## src/rtl/skeleton_bus_arbiter.sv

```systemverilog
// Round-robin arbiter for the skeleton internal bus.
// One transfer in flight, windowed slave decode, timeout and decode errors.
module skeleton_bus_arbiter #(
  parameter int NUM_MASTERS = 1,
  parameter int NUM_SLAVES  = 1,
  parameter int ADDR_W      = 16,
  parameter int DATA_W      = 16,
  parameter int BASE_ADDR   = 4096,
  parameter int SLOT_SIZE   = 256,
  parameter int TIMEOUT     = 255,
  localparam int SW         = $clog2(SLOT_SIZE),
  localparam int SAW        = (SW > 0) ? SW : 1
) (
  input  logic                          clk,
  input  logic                          reset,
  input  logic [NUM_MASTERS-1:0]        m_req,
  input  logic [NUM_MASTERS-1:0]        m_wr,
  input  logic [NUM_MASTERS*ADDR_W-1:0] m_addr,
  input  logic [NUM_MASTERS*DATA_W-1:0] m_wdata,
  output logic [NUM_MASTERS-1:0]        m_grant,
  output logic [NUM_MASTERS-1:0]        m_ack,
  output logic                          m_err,
  output logic [DATA_W-1:0]             m_rdata,
  output logic [NUM_SLAVES-1:0]         s_sel,
  output logic                          s_wr,
  output logic [SAW-1:0]                s_addr,
  output logic [DATA_W-1:0]             s_wdata,
  input  logic [NUM_SLAVES-1:0]         s_ack,
  input  logic [NUM_SLAVES*DATA_W-1:0]  s_rdata
);

  localparam int MW = (NUM_MASTERS > 1) ? $clog2(NUM_MASTERS) : 1;
  localparam int CW = $clog2(TIMEOUT + 1);
  localparam logic [ADDR_W-1:0] BASE = ADDR_W'(BASE_ADDR);

  typedef enum logic [1:0] {IDLE, ACCESS, RESP} state_e;

  state_e                 state_q;
  logic [NUM_MASTERS-1:0] req_q;
  logic [NUM_MASTERS-1:0] grant_q;
  logic [NUM_MASTERS-1:0] ack_q;
  logic [MW-1:0]          last_q;
  logic [CW-1:0]          cnt_q;
  logic [CW-1:0]          cnt_d;
  logic                   err_q;
  logic [DATA_W-1:0]      rdata_q;
  logic [NUM_SLAVES-1:0]  sel_q;
  logic                   wr_q;
  logic [SAW-1:0]         saddr_q;
  logic [DATA_W-1:0]      wdata_q;

  logic [MW-1:0]          win_d;
  logic                   win_vld;
  logic [NUM_MASTERS-1:0] gnt_d;
  logic [ADDR_W-1:0]      addr_d;
  logic [ADDR_W-1:0]      off_d;
  logic [ADDR_W-1:0]      idx_d;
  logic [DATA_W-1:0]      wd_d;
  logic [DATA_W-1:0]      srd_d;
  logic                   mapped_d;
  logic                   sack_d;

  // Descending scan so the nearest requester after last_q wins.
  always_comb begin : arb
    int c;
    c       = 0;
    win_d   = last_q;
    win_vld = 1'b0;
    gnt_d   = '0;
    for (int k = NUM_MASTERS; k >= 1; k--) begin
      c = (int'(last_q) + k) % NUM_MASTERS;
      if (req_q[c]) begin
        win_d   = MW'(c);
        gnt_d   = NUM_MASTERS'(1) << c;
        win_vld = 1'b1;
      end
    end
    addr_d = '0;
    wd_d   = '0;
    for (int i = 0; i < NUM_MASTERS; i++) begin
      if (gnt_d[i]) begin
        addr_d = m_addr[i*ADDR_W +: ADDR_W];
        wd_d   = m_wdata[i*DATA_W +: DATA_W];
      end
    end
    srd_d = '0;
    for (int j = 0; j < NUM_SLAVES; j++) begin
      if (sel_q[j]) srd_d = s_rdata[j*DATA_W +: DATA_W];
    end
  end

  // Below-base addresses must not wrap into a window.
  assign off_d    = addr_d - BASE;
  assign idx_d    = off_d >> SW;
  assign mapped_d = (addr_d >= BASE) &&
                    (idx_d < ADDR_W'(NUM_SLAVES));
  assign cnt_d    = cnt_q + 1'b1;
  assign sack_d   = |(s_ack & sel_q);

  always_ff @(posedge clk or posedge reset) begin
    if (reset) begin
      state_q <= IDLE;
      req_q   <= '0;
      grant_q <= '0;
      ack_q   <= '0;
      last_q  <= MW'(NUM_MASTERS - 1);
      cnt_q   <= '0;
      err_q   <= 1'b0;
      rdata_q <= '0;
      sel_q   <= '0;
      wr_q    <= 1'b0;
      saddr_q <= '0;
      wdata_q <= '0;
    end else begin
      req_q <= m_req;
      unique case (state_q)
        IDLE: begin
          if (win_vld) begin
            grant_q <= gnt_d;
            last_q  <= win_d;
            wr_q    <= |(m_wr & gnt_d);
            wdata_q <= wd_d;
            if (mapped_d) begin
              state_q <= ACCESS;
              sel_q   <= NUM_SLAVES'(1) << idx_d;
              saddr_q <= (SW > 0) ? off_d[SAW-1:0] : '0;
            end else begin
              state_q <= RESP;
              err_q   <= 1'b1;
              rdata_q <= '0;
            end
          end
        end
        ACCESS: begin
          cnt_q <= cnt_d;
          if (sack_d) begin
            state_q <= RESP;
            sel_q   <= '0;
            err_q   <= 1'b0;
            rdata_q <= wr_q ? '0 : srd_d;
          end else if (cnt_d == CW'(TIMEOUT)) begin
            state_q <= RESP;
            sel_q   <= '0;
            err_q   <= 1'b1;
            rdata_q <= '0;
          end
        end
        RESP: begin
          if (ack_q == '0) begin
            ack_q <= grant_q;
          end else begin
            state_q <= IDLE;
            ack_q   <= '0;
            grant_q <= '0;
            err_q   <= 1'b0;
            rdata_q <= '0;
            cnt_q   <= '0;
          end
        end
        default: state_q <= IDLE;
      endcase
    end
  end

  assign m_grant = grant_q;
  assign m_ack   = ack_q;
  assign m_err   = err_q;
  assign m_rdata = rdata_q;
  assign s_sel   = sel_q;
  assign s_wr    = wr_q;
  assign s_addr  = saddr_q;
  assign s_wdata = wdata_q;

endmodule

```

## config.mk

```make
export PLATFORM = ihp-sg13g2
export DESIGN_NAME = skeleton_bus_arbiter
export DESIGN_NICKNAME = d
export VERILOG_FILES = /design/src/rtl/skeleton_bus_arbiter.sv
export SDC_FILE = /design/constraint.sdc
export NUM_CORES = 1
export LEC_CHECK = 0
export BUFFER_PORTS_ARGS = -buffer_cell sg13g2_buf_4
export CAP_MARGIN = 20
export CORE_MARGIN = 22
export CORE_UTILIZATION = 55
export CTS_BUF_LIST = sg13g2_buf_2
export CTS_CLUSTER_SIZE = 7
export DETAILED_ROUTE_END_ITERATION = 8
export HOLD_SLACK_MARGIN = 0.05
export PLACE_DENSITY = 0.92
export SYNTH_ARGS = -nofsm -noshare
export SYNTH_HDL_FRONTEND = slang
export SYNTH_SLANG_ARGS = --single-unit
```

## constraint.sdc

```tcl
create_clock -name clk -period 2.4 [get_ports clk]
set_input_delay 0 -clock clk [delete_from_list [all_inputs] [get_ports clk]]
set_output_delay 0 -clock clk [all_outputs]
set_load 0.01 [all_outputs]
```

==> run_results.csv, run 1 <==
group,metric,value,unit
setup_path,r2r-end,"m_rdata[13]$_DFFE_PP0P_",
setup_path,cp-startpoint,"state_q[0]$_DFFE_PP0P_",
final_layout,post-route-util,85.2,%
status,status,"complete, no violations",
die,nWellTaps,0,
synth,synth_ff_type,"dfrbpq_1",
setup_path,critical_path_buf_inv_count,3,
synth,syn_avg_cell_area,22.0,um^2
sta,timing_hold_violations_final,0,
setup_path,critical_path.endpoint_type,"flop",
sta,finalClockSkew,0.0145,ns
placement,numPortBuffers,97,
synth,synth_top_area_share,62.8,%
setup_path,timing.critical_path.to,"m_rdata[13]$_DFFE_PP0P_",
setup_path,cp.depth,8,
die,die_w,133,um
die,core_area,0.00772,mm^2
synth,synth_fp_nets,252,
setup_path,worstPathCellList,"buf_1, nor4_2, nand4_1, nand2b_1, nand3_1, buf_1, buf_1, a21o_1",
sta,rsz0062_at_grt,"no",
sta,relSlewSlack,83.3,%
setup_path,worstPathArrival,1.81,ns
power_and_ir_drop,power_density,382,mW/mm^2
synth,syn-cell-area,0.00437,mm^2
hold_path,hold_path_class,"in2reg",
clock_network,cts_setup_buffers,0,
clock_network,cts.sink_count,56,
final_layout,fillers,212,
routing,dr.pass1.iters,4,
die,die_y,133,um
power_and_ir_drop,p_total,2510,uW
power_and_ir_drop,irDropWorstVdd,2.98,mV
clock_network,clk_latency,0.28,ns
sta,finalSetupViolations,0,
synth,ys_ff_latch,56,
setup_path,critPathMostFrequentCell,"buf_1",
sta,fin_crit_sh,69.0,%
clock_network,cts_buffers,9,
routing,wire_per_inst,33.9,um
routing,vias,2193,
setup_path,startpoint_type,"flop",
power_and_ir_drop,power.leakage,0.147,uW
clock_network,cts.clk_slew.worst_paths,0.09,ns
grt,antenna_found_initial,0,
final_layout,drive_gt1_share,30.4,%
die,core.rowCount,23,
sta,worstMarginPinSlew,0.418,ns
routing,post-route-drc-count,0,
synth,yosysWarningCount,1,
die,initial_core_util,56.6,%
final_layout,nNetsFinal,413,
routing,final_antenna_net_count,0,
sta,period_needed,1.66,ns
sta,fmax,604,MHz
synth,yosysMostFrequentCell,"dfrbpq_1",
setup_path,ff2ff_path_depth,8,
synth,synthCells,199,
sta,maxSlewViolCount,0,
synth,synth_area_leaders,"dfrbpq_1, mux2_1, a21o_1",
grt,grt_pass1_vias,2241,
final_layout,diodes,0,
grt,grt_pass1_wl,17.6,mm
grt,grt_max_degree,9,
grt,grt.overflow.total,0,
sta,fin_setup_tns,0,ns
setup_path,critical_path.max_fanout,8,
final_layout,area_delta_synth_final,50.6,%
clock_network,cts-root-buf,"buf_2",
routing,drt_iter0_drc,174,
clock_network,htree_levels,3,
clock_network,clock_path_buffers,2,
synth,ys_top_cells_by_count,"dfrbpq_1, mux2_1, and2_1",
setup_path,r2r-start,"state_q[0]$_DFFE_PP0P_",
placement,place_congestion,0.576,
setup_path,crit_family,"simple AND/OR/NAND/NOR gates",
setup_path,slowest_stage,"dfrbpq_1",
die,die_area,0.0177,mm^2
grt,track_usage,9.36,%
sta,drv_fanout,0,
setup_path,crit_type,"reg2reg",
job,cap_violations,0,
synth,yosysTopAreaCell,"dfrbpq_1",
clock_network,tritoncts,"built",
synth,seq_area_frac_synth,62.8,%
routing,vias_per_cell,6.13,
setup_path,slowest_delay,0.24,ns
setup_path,reg2reg_slack,0.74,ns
placement,dpl.hpwl,7.76,mm
sta,holdWs,0.0731,ns
die,io_pins,98,
setup_path,crit_required,2.55,ns
synth,synth_cell_type_count,26,
routing,drt-total-wl,12.1,mm
flip-flops by register name, indices dropped and copies added, names as in the netlist:
signal	count
cnt_q	8
m_ack	1
m_err	1
m_grant	1
m_rdata	16
req_q	1
s_addr	8
s_sel	1
s_wdata	16
s_wr	1
state_q	2
through the flow:
stage / std cells / area, um^2 / setup slack [ns]
5_1_grt: 358 / 6580 / 0.647
6_report: 358 / 6580 / 0.744
3_3_place_gp: 306 / 5800 / 0.935
4_1_cts: 357 / 6560 / 0.841
2_1_floorplan: 199 / 4370 / 1.21
3_5_place_dp: 306 / 5800 / 0.874
routing by layer:
| metal | vias to the layer above | wire length [um] | global-route usage (%) |
|---|---|---|---|
| Metal5 | - | 24 | 0 |
| Metal1 | 1053 | - | - |
| Metal2 | 1071 | 7330 | 27.5 |
| Metal3 | 66 | 4340 | 11.8 |
| Metal4 | 3 | 420 | 0.158 |
power by group:
part	switching [uW]	internal, uW
combinational	274	370
sequential	101	1490
clock	196	75.1
total	571	1940
how the worst min path moves through the flow:
stage                                   end  depth (start not counted)       start  slack [ns]
final                     s_sel$_DFFE_PP0P_                          5  m_addr[15]        0.07
after global routing      s_sel$_DFFE_PP0P_                          5  m_addr[15]        0.07
after CTS                 s_sel$_DFFE_PP0P_                          5  m_addr[14]        0.07
after detailed placement    req_q$_DFF_PP0_                          1       m_req        0.09
after global placement      req_q$_DFF_PP0_                          1       m_req        0.09
after floorplan             req_q$_DFF_PP0_                          0       m_req        0.03
worst min-delay path, delay by kind of cell:
family | cells | cell delay (ns)
simple gates | 3 | 0.18
buf+inv | 1 | 0.07
compound gates | 1 | 0.09
layout make-up:
| type | instances | area, um^2 | area share, % |
|---|---|---|---|
| multi-input cells | 128 | 1480 | 22.4 |
| clock buffers | 9 | 81.6 | 1.24 |
| inverters | 7 | 39.9 | 0.607 |
| repair buffers | 158 | 2240 | 34.1 |
| flip-flops and latches | 56 | 2740 | 41.7 |
layout by cell type (no fill, tap or decap):
cell / count
nand3_1: 6
nand2_1: 12
a21oi_1: 10
buf_1: 18
xnor2_1: 2
a221oi_1: 1
dfrbpq_1: 56
buf_2: 9
nor3_2: 1
nand4_1: 2
inv_1: 6
or4_1: 1
nor3_1: 6
a21o_1: 17
nor2b_1: 3
inv_2: 1
nor4_2: 1
o21ai_1: 7
nor2_1: 11
mux2_1: 27
and2_1: 18
nor4_1: 1
nand2b_1: 1
a22oi_1: 1
buf_4: 97
dlygate4sd3_1: 43
cell families (layout without fill, tap and decap cells):
family	after synthesis	in the layout	synth area share (%)
AND/OR/NAND/NOR	63	63	12.8
buffers and inverters	15	174	3.45
AO/OA/AOI/OAI	36	36	9.05
multiplexers	27	27	11.2
flip-flops	56	56	62.8
XOR/XNOR	2	2	0.664
repair_timing:
item	4_1_cts	5_1_grt
resized for setup	0	0
hold buffers	42	1
hold endpoints to repair	42	4
Note: power is estimated with default switching activity, not from simulation.
==> inputs of run 2 (changes only) <==
- CORE_UTILIZATION: 55 -> 46
- PLACE_DENSITY: 0.92 -> 0.82
- clock period: 2.4 -> 1.5 ns (I/O delays scaled with it)
==> run 2 against run 1 <==
Sequential cell count unchanged. Worst hold slack got worse by 0.011 ns. Clock power increased by 53%. Routed wire length decreased by 11%. Die area increased by 13%. Non-clock buffer count increased by 3. Critical path type unchanged. Critical endpoint is now m_rdata[6]$_DFFE_PP0P_. Largest power group unchanged. Highest routed layer is now Metal4.
==> run_results.csv, run 2 (synthesis gave the netlist of run 1 again) <==
group,metric,value,unit
routing,metal2Wirelength,6.31,mm
die,core_area,0.00916,mm^2
final_layout,post-route-util,72.1,%
die,die_area,0.0200,mm^2
routing,dr.pass1.iters,4,
clock_network,cts_buffers,9,
job,cap_violations,0,
die,io_pins,98,
grt,grt_pass1_vias,2224,
routing,metal4_length,276,um
setup_path,critical_path.endpoint_type,"flop",
sta,holdWs,0.0619,ns
final_layout,area_delta_synth_final,51.1,%
clock_network,htree_levels,3,
clock_network,tritoncts,"built",
die,die_w,141,um
sta,finalSetupViolations,0,
sta,fin_ws,0.127,ns
power_and_ir_drop,irDropWorstVdd,8.17,mV
final_layout,fillers,358,
routing,post-route-drc-count,0,
routing,vias,2040,
sta,fin_crit_sh,91.6,%
routing,drt-total-wl,10.8,mm
sta,timing_hold_violations_final,0,
placement,place_congestion,0.553,
clock_network,clk_latency,0.27,ns
die,initial_core_util,47.7,%
final_layout,nNetsFinal,416,
setup_path,crit_required,1.65,ns
grt,grt_max_degree,9,
grt,grt.overflow.total,0,
sta,finalClockSkew,0.0125,ns
die,nWellTaps,0,
power_and_ir_drop,power_density,602,mW/mm^2
routing,vias_per_cell,5.65,
final_layout,diodes,0,
routing,wire_per_inst,29.8,um
setup_path,worstPathArrival,1.52,ns
setup_path,startpoint_type,"flop",
clock_network,cts_resized,0,
sta,fmax,728,MHz
placement,numPortBuffers,97,
sta,maxSlewViolCount,0,
final_layout,drive_gt1_share,30.7,%
sta,rsz0062_at_grt,"no",
placement,dpl.hpwl,8.06,mm
sta,drv_fanout,0,
hold_path,hold_path_class,"in2async",
setup_path,critical_path.max_fanout,8,
grt,grt_pass1_wl,16.4,mm
clock_network,cts-root-buf,"buf_2",
placement,post-place-ws,0.119,ns
grt,antenna_found_initial,0,
clock_network,cts.clk_slew.worst_paths,0.09,ns
routing,route.metal3.wl,4.18,mm
sta,relSlewSlack,83.4,%
clock_network,cts.sink_count,56,
die,die_y,141,um
setup_path,crit_type,"reg2reg",
routing,drt_iter0_drc,109,
clock_network,clock_path_buffers,2,
status,status,"complete, no violations",
final_layout,final_common_cell,"buf_4",
sta,fin_setup_tns,0,ns
die,core.rowCount,25,
sta,period_needed,1.37,ns
routing,final_antenna_net_count,0,
grt,track_usage,7.56,%
power_and_ir_drop,power.leakage,0.230,uW
final_layout,final_cell_mix,"buf_4, dfrbpq_1, dlygate4sd3_1",
sta,worstMarginPinSlew,0.417,ns
==> run 2: power by group <==
part / internal [uW] / total, uW / switching, uW
Sequential: 2390 / 2530 / 140
Clock: 120 / 414 / 294
Combinational: 617 / 1030 / 412
==> run 2: cell type report <==
cell class,instances,area [um^2],area share (%)
sequential,56,2740,41.5
timing repair buffer,161,2260,34.3
multi-input combinational,128,1480,22.3
clock buffer,9,81.6,1.24
inverter,7,39.9,0.605
==> run 2: repair_timing <==
action | in CTS | in global routing
setup buffers | 0 | 3
hold buffers | 42 | 0
setup endpoints to repair | 0 | 8
hold endpoints to repair | 42 | 0
==> run 2: metrics by stage <==
step           cell area, um^2  instances  power [uW]
3_3_place_gp              5810        307        3470
4_1_cts                   6570        358        3940
3_5_place_dp              5810        307        3500
6_report                  6600        361        3980
2_1_floorplan             4370        199        3020
5_1_grt                   6600        361        4130
==> run 2: final timing paths <==
check / start / endpoint / slack, ns / cells after the start
worst max register to register: state_q[0]$_DFFE_PP0P_ / m_rdata[6]$_DFFE_PP0P_ / 0.13 / 7
worst max-delay path: state_q[0]$_DFFE_PP0P_ / m_rdata[6]$_DFFE_PP0P_ / 0.13 / 7
worst min-delay path: reset / state_q[0]$_DFFE_PP0P_ / 0.06 / 2
worst min register to register: m_rdata[0]$_DFFE_PP0P_ / m_rdata[0]$_DFFE_PP0P_ / 0.32 / 1
max in group asynchronous: reset / s_wdata[8]$_DFFE_PP0P_ / 0.94 / 4
min in group clk: m_addr[14] / s_sel$_DFFE_PP0P_ / 0.08 / 5
==> run 2: critical path: stages, from the launching register on <==
cell and delay (ns):
dfrbpq_1 0.26, nor4_2 0.17, nand4_1 0.20, nand2b_1 0.15, nand3_1 0.06, buf_4 0.11
buf_1 0.15, a21o_1 0.14
==> run 2: metal layers <==
layer	track usage, %	vias to the layer above	share of wire (%)
Metal3	10.5	32	39
Metal1	-	1055	-
Metal4	0	0	2.6
Metal2	21.0	953	59
Metal5	0	-	0
==> inputs of run 3 (changes only) <==
--- a/config.mk
+++ b/config.mk
@@ -10,3 +10,3 @@
 export CORE_MARGIN = 22
-export CORE_UTILIZATION = 46
+export CORE_UTILIZATION = 35
 export CTS_BUF_LIST = sg13g2_buf_2
@@ -15,3 +15,3 @@
 export HOLD_SLACK_MARGIN = 0.05
-export PLACE_DENSITY = 0.82
+export PLACE_DENSITY = 0.66
 export SYNTH_ARGS = -nofsm -noshare
==> constraint.sdc (replaced) <==
create_clock -name clk -period 1.5 [get_ports clk]
set_input_delay 0.15 -clock clk [delete_from_list [all_inputs] [get_ports clk]]
set_output_delay 0.15 -clock clk [all_outputs]
set_load 0.01 [all_outputs]
==> run 3 against run 2 <==
Die area increased by 21%. Routed wire length down 9.9%. Critical path depth unchanged.
==> run_results.csv, run 3 (synthesis gave the netlist of run 1 again) <==
group,metric,value,unit
grt,grt_pass1_vias,2081,
die,core.rowCount,29,
sta,maxSlewViolCount,0,
power_and_ir_drop,comb_power_share,25.2,%
placement,post-place-ws,0.114,ns
routing,drt_iter0_drc,81,
sta,finalSetupViolations,0,
power_and_ir_drop,p_total,3920,uW
power_and_ir_drop,p_int,3110,uW
setup_path,critical_path.endpoint_type,"flop",
placement,place_congestion,0.571,
sta,period_needed,1.26,ns
die,die_y,156,um
final_layout,nNetsFinal,403,
sta,fmax,793,MHz
routing,drt-total-wl,9.70,mm
clock_network,cts_resized,0,
power_and_ir_drop,swShare,20.6,%
clock_network,tritoncts,"built",
setup_path,critical_path.max_fanout,5,
sta,fin_ws,0.238,ns
sta,fin_crit_sh,84.1,%
die,core_area,0.0122,mm^2
sta,worstMarginPinSlew,0.353,ns
setup_path,crit_type,"reg2reg",
grt,grt.overflow.total,0,
clock_network,clock_path_buffers,2,
setup_path,worstPathArrival,1.42,ns
die,initial_core_util,35.8,%
die,nWellTaps,0,
die,die_w,156,um
routing,wire_per_inst,27.9,um
final_layout,drive_gt1_share,32.2,%
sta,fin_setup_tns,0,ns
routing,dr.pass1.iters,4,
power_and_ir_drop,clockPowerShare,10.5,%
grt,grt_busiest_layer,"Metal2",
clock_network,htree_levels,3,
die,io_pins,98,
job,cap_violations,0,
final_layout,area_delta_synth_final,45.5,%
routing,post-route-drc-count,0,
routing,vias,1900,
grt,grt.metal4_usage,0,%
grt,antenna_found_initial,0,
grt,metal3_usage,9.24,%
sta,drv_fanout,0,
routing,metal2Wirelength,5.29,mm
clock_network,cts-root-buf,"buf_2",
power_and_ir_drop,irDropWorstVdd,5.30,mV
hold_path,hold_path_class,"in2reg",
power_and_ir_drop,p_seq_share,64.3,%
placement,numPortBuffers,97,
routing,vias_per_cell,5.46,
final_layout,final_common_cell,"buf_4",
placement,dpl.hpwl,7.74,mm
die,die_area,0.0243,mm^2
power_and_ir_drop,power.leakage,0.420,uW
clock_network,clk_latency,0.27,ns
grt,gr-usage-metal2,12.8,%
power_and_ir_drop,p_switching,805,uW
final_layout,final_cell_mix,"buf_4, dfrbpq_1, mux2_1",
clock_network,cts.sink_count,56,
clock_network,cts_buffers,9,
sta,timing_hold_violations_final,0,
final_layout,diodes,0,
routing,metal4_length,95,um
clock_network,cts.clk_slew.worst_paths,0.08,ns
sta,finalClockSkew,0.0132,ns
setup_path,crit_required,1.65,ns
routing,final_antenna_net_count,0,
status,status,"complete, no violations",
sta,rsz0062_at_grt,"no",
sta,holdWs,0.0729,ns
grt,track_usage,5.41,%
grt,grt_max_degree,9,
setup_path,startpoint_type,"flop",
power_and_ir_drop,power_density,616,mW/mm^2
routing,route.metal3.wl,4.32,mm
sta,relSlewSlack,85.9,%
grt,grt_pass1_wl,14.3,mm
[run 3: changes by cell type in the layout (fill, tap and decap cells not counted)]
cell | previous run | this run
buf_1 | 20 | 23
dlygate4sd3_1 | 42 | 25
buf_2 | 10 | 11
[run 3: power groups by stage]
stage	clock, uW	combinational (uW)	sequential [uW]
3_3_place_gp	0	924	2560
3_5_place_dp	0	936	2560
6_report	413	986	2520
5_1_grt	469	1070	2540
2_1_floorplan	0	435	2580
4_1_cts	427	943	2520
[run 3: worst paths after layout]
check	start	endpoint	slack [ns]	depth (start not counted)
max in group asynchronous	reset	m_rdata[11]$_DFFE_PP0P_	0.81	4
setup / recovery	state_q[0]$_DFFE_PP0P_	m_rdata[12]$_DFFE_PP0P_	0.24	7
min in group asynchronous	reset	s_wr$_DFFE_PP0P_	0.23	2
hold / removal	m_wdata[9]	s_wdata[9]$_DFFE_PP0P_	0.07	2
hold reg to reg	cnt_q[3]$_DFFE_PP0P_	cnt_q[3]$_DFFE_PP0P_	0.32	2
setup reg to reg	state_q[0]$_DFFE_PP0P_	m_rdata[12]$_DFFE_PP0P_	0.24	7
[run 3: routing by layer]
layer	part of all wire, %	up-vias
Metal2	55	846
Metal1	-	1032
Metal5	0	-
Metal3	45	22
Metal4	0.98	0
[run 3: area by class of cell]
cell class	instances	area, um^2
sequential	56	2740
inverter	7	39.9
timing repair buffer	148	2020
fill	664	5850
multi-input combinational	128	1480
clock buffer	9	81.6
[run 3: critical path: stages, from the launching register on]
cell	delay (ns)
dfrbpq_1	0.24
nor4_2	0.16
nand4_1	0.21
nand2b_1	0.15
nand3_1	0.06
buf_4	0.10
buf_1	0.12
a21o_1	0.12
[run 3: timing repair]
| action | 4_1_cts | 5_1_grt |
|---|---|---|
| hold endpoints to repair | 5 | 20 |
| endpoints found under the setup margin | 0 | 8 |
| hold buffers | 5 | 20 |
| setup buffers | 0 | 3 |
[run 3: metrics by stage]
step,util (%),area [um^2],cells
3_3_place_gp,47.8,5840,311
6_report,52.1,6360,348
5_1_grt,52.1,6360,348
2_1_floorplan,-,4370,199
3_5_place_dp,47.8,5840,311
4_1_cts,49.2,6000,325
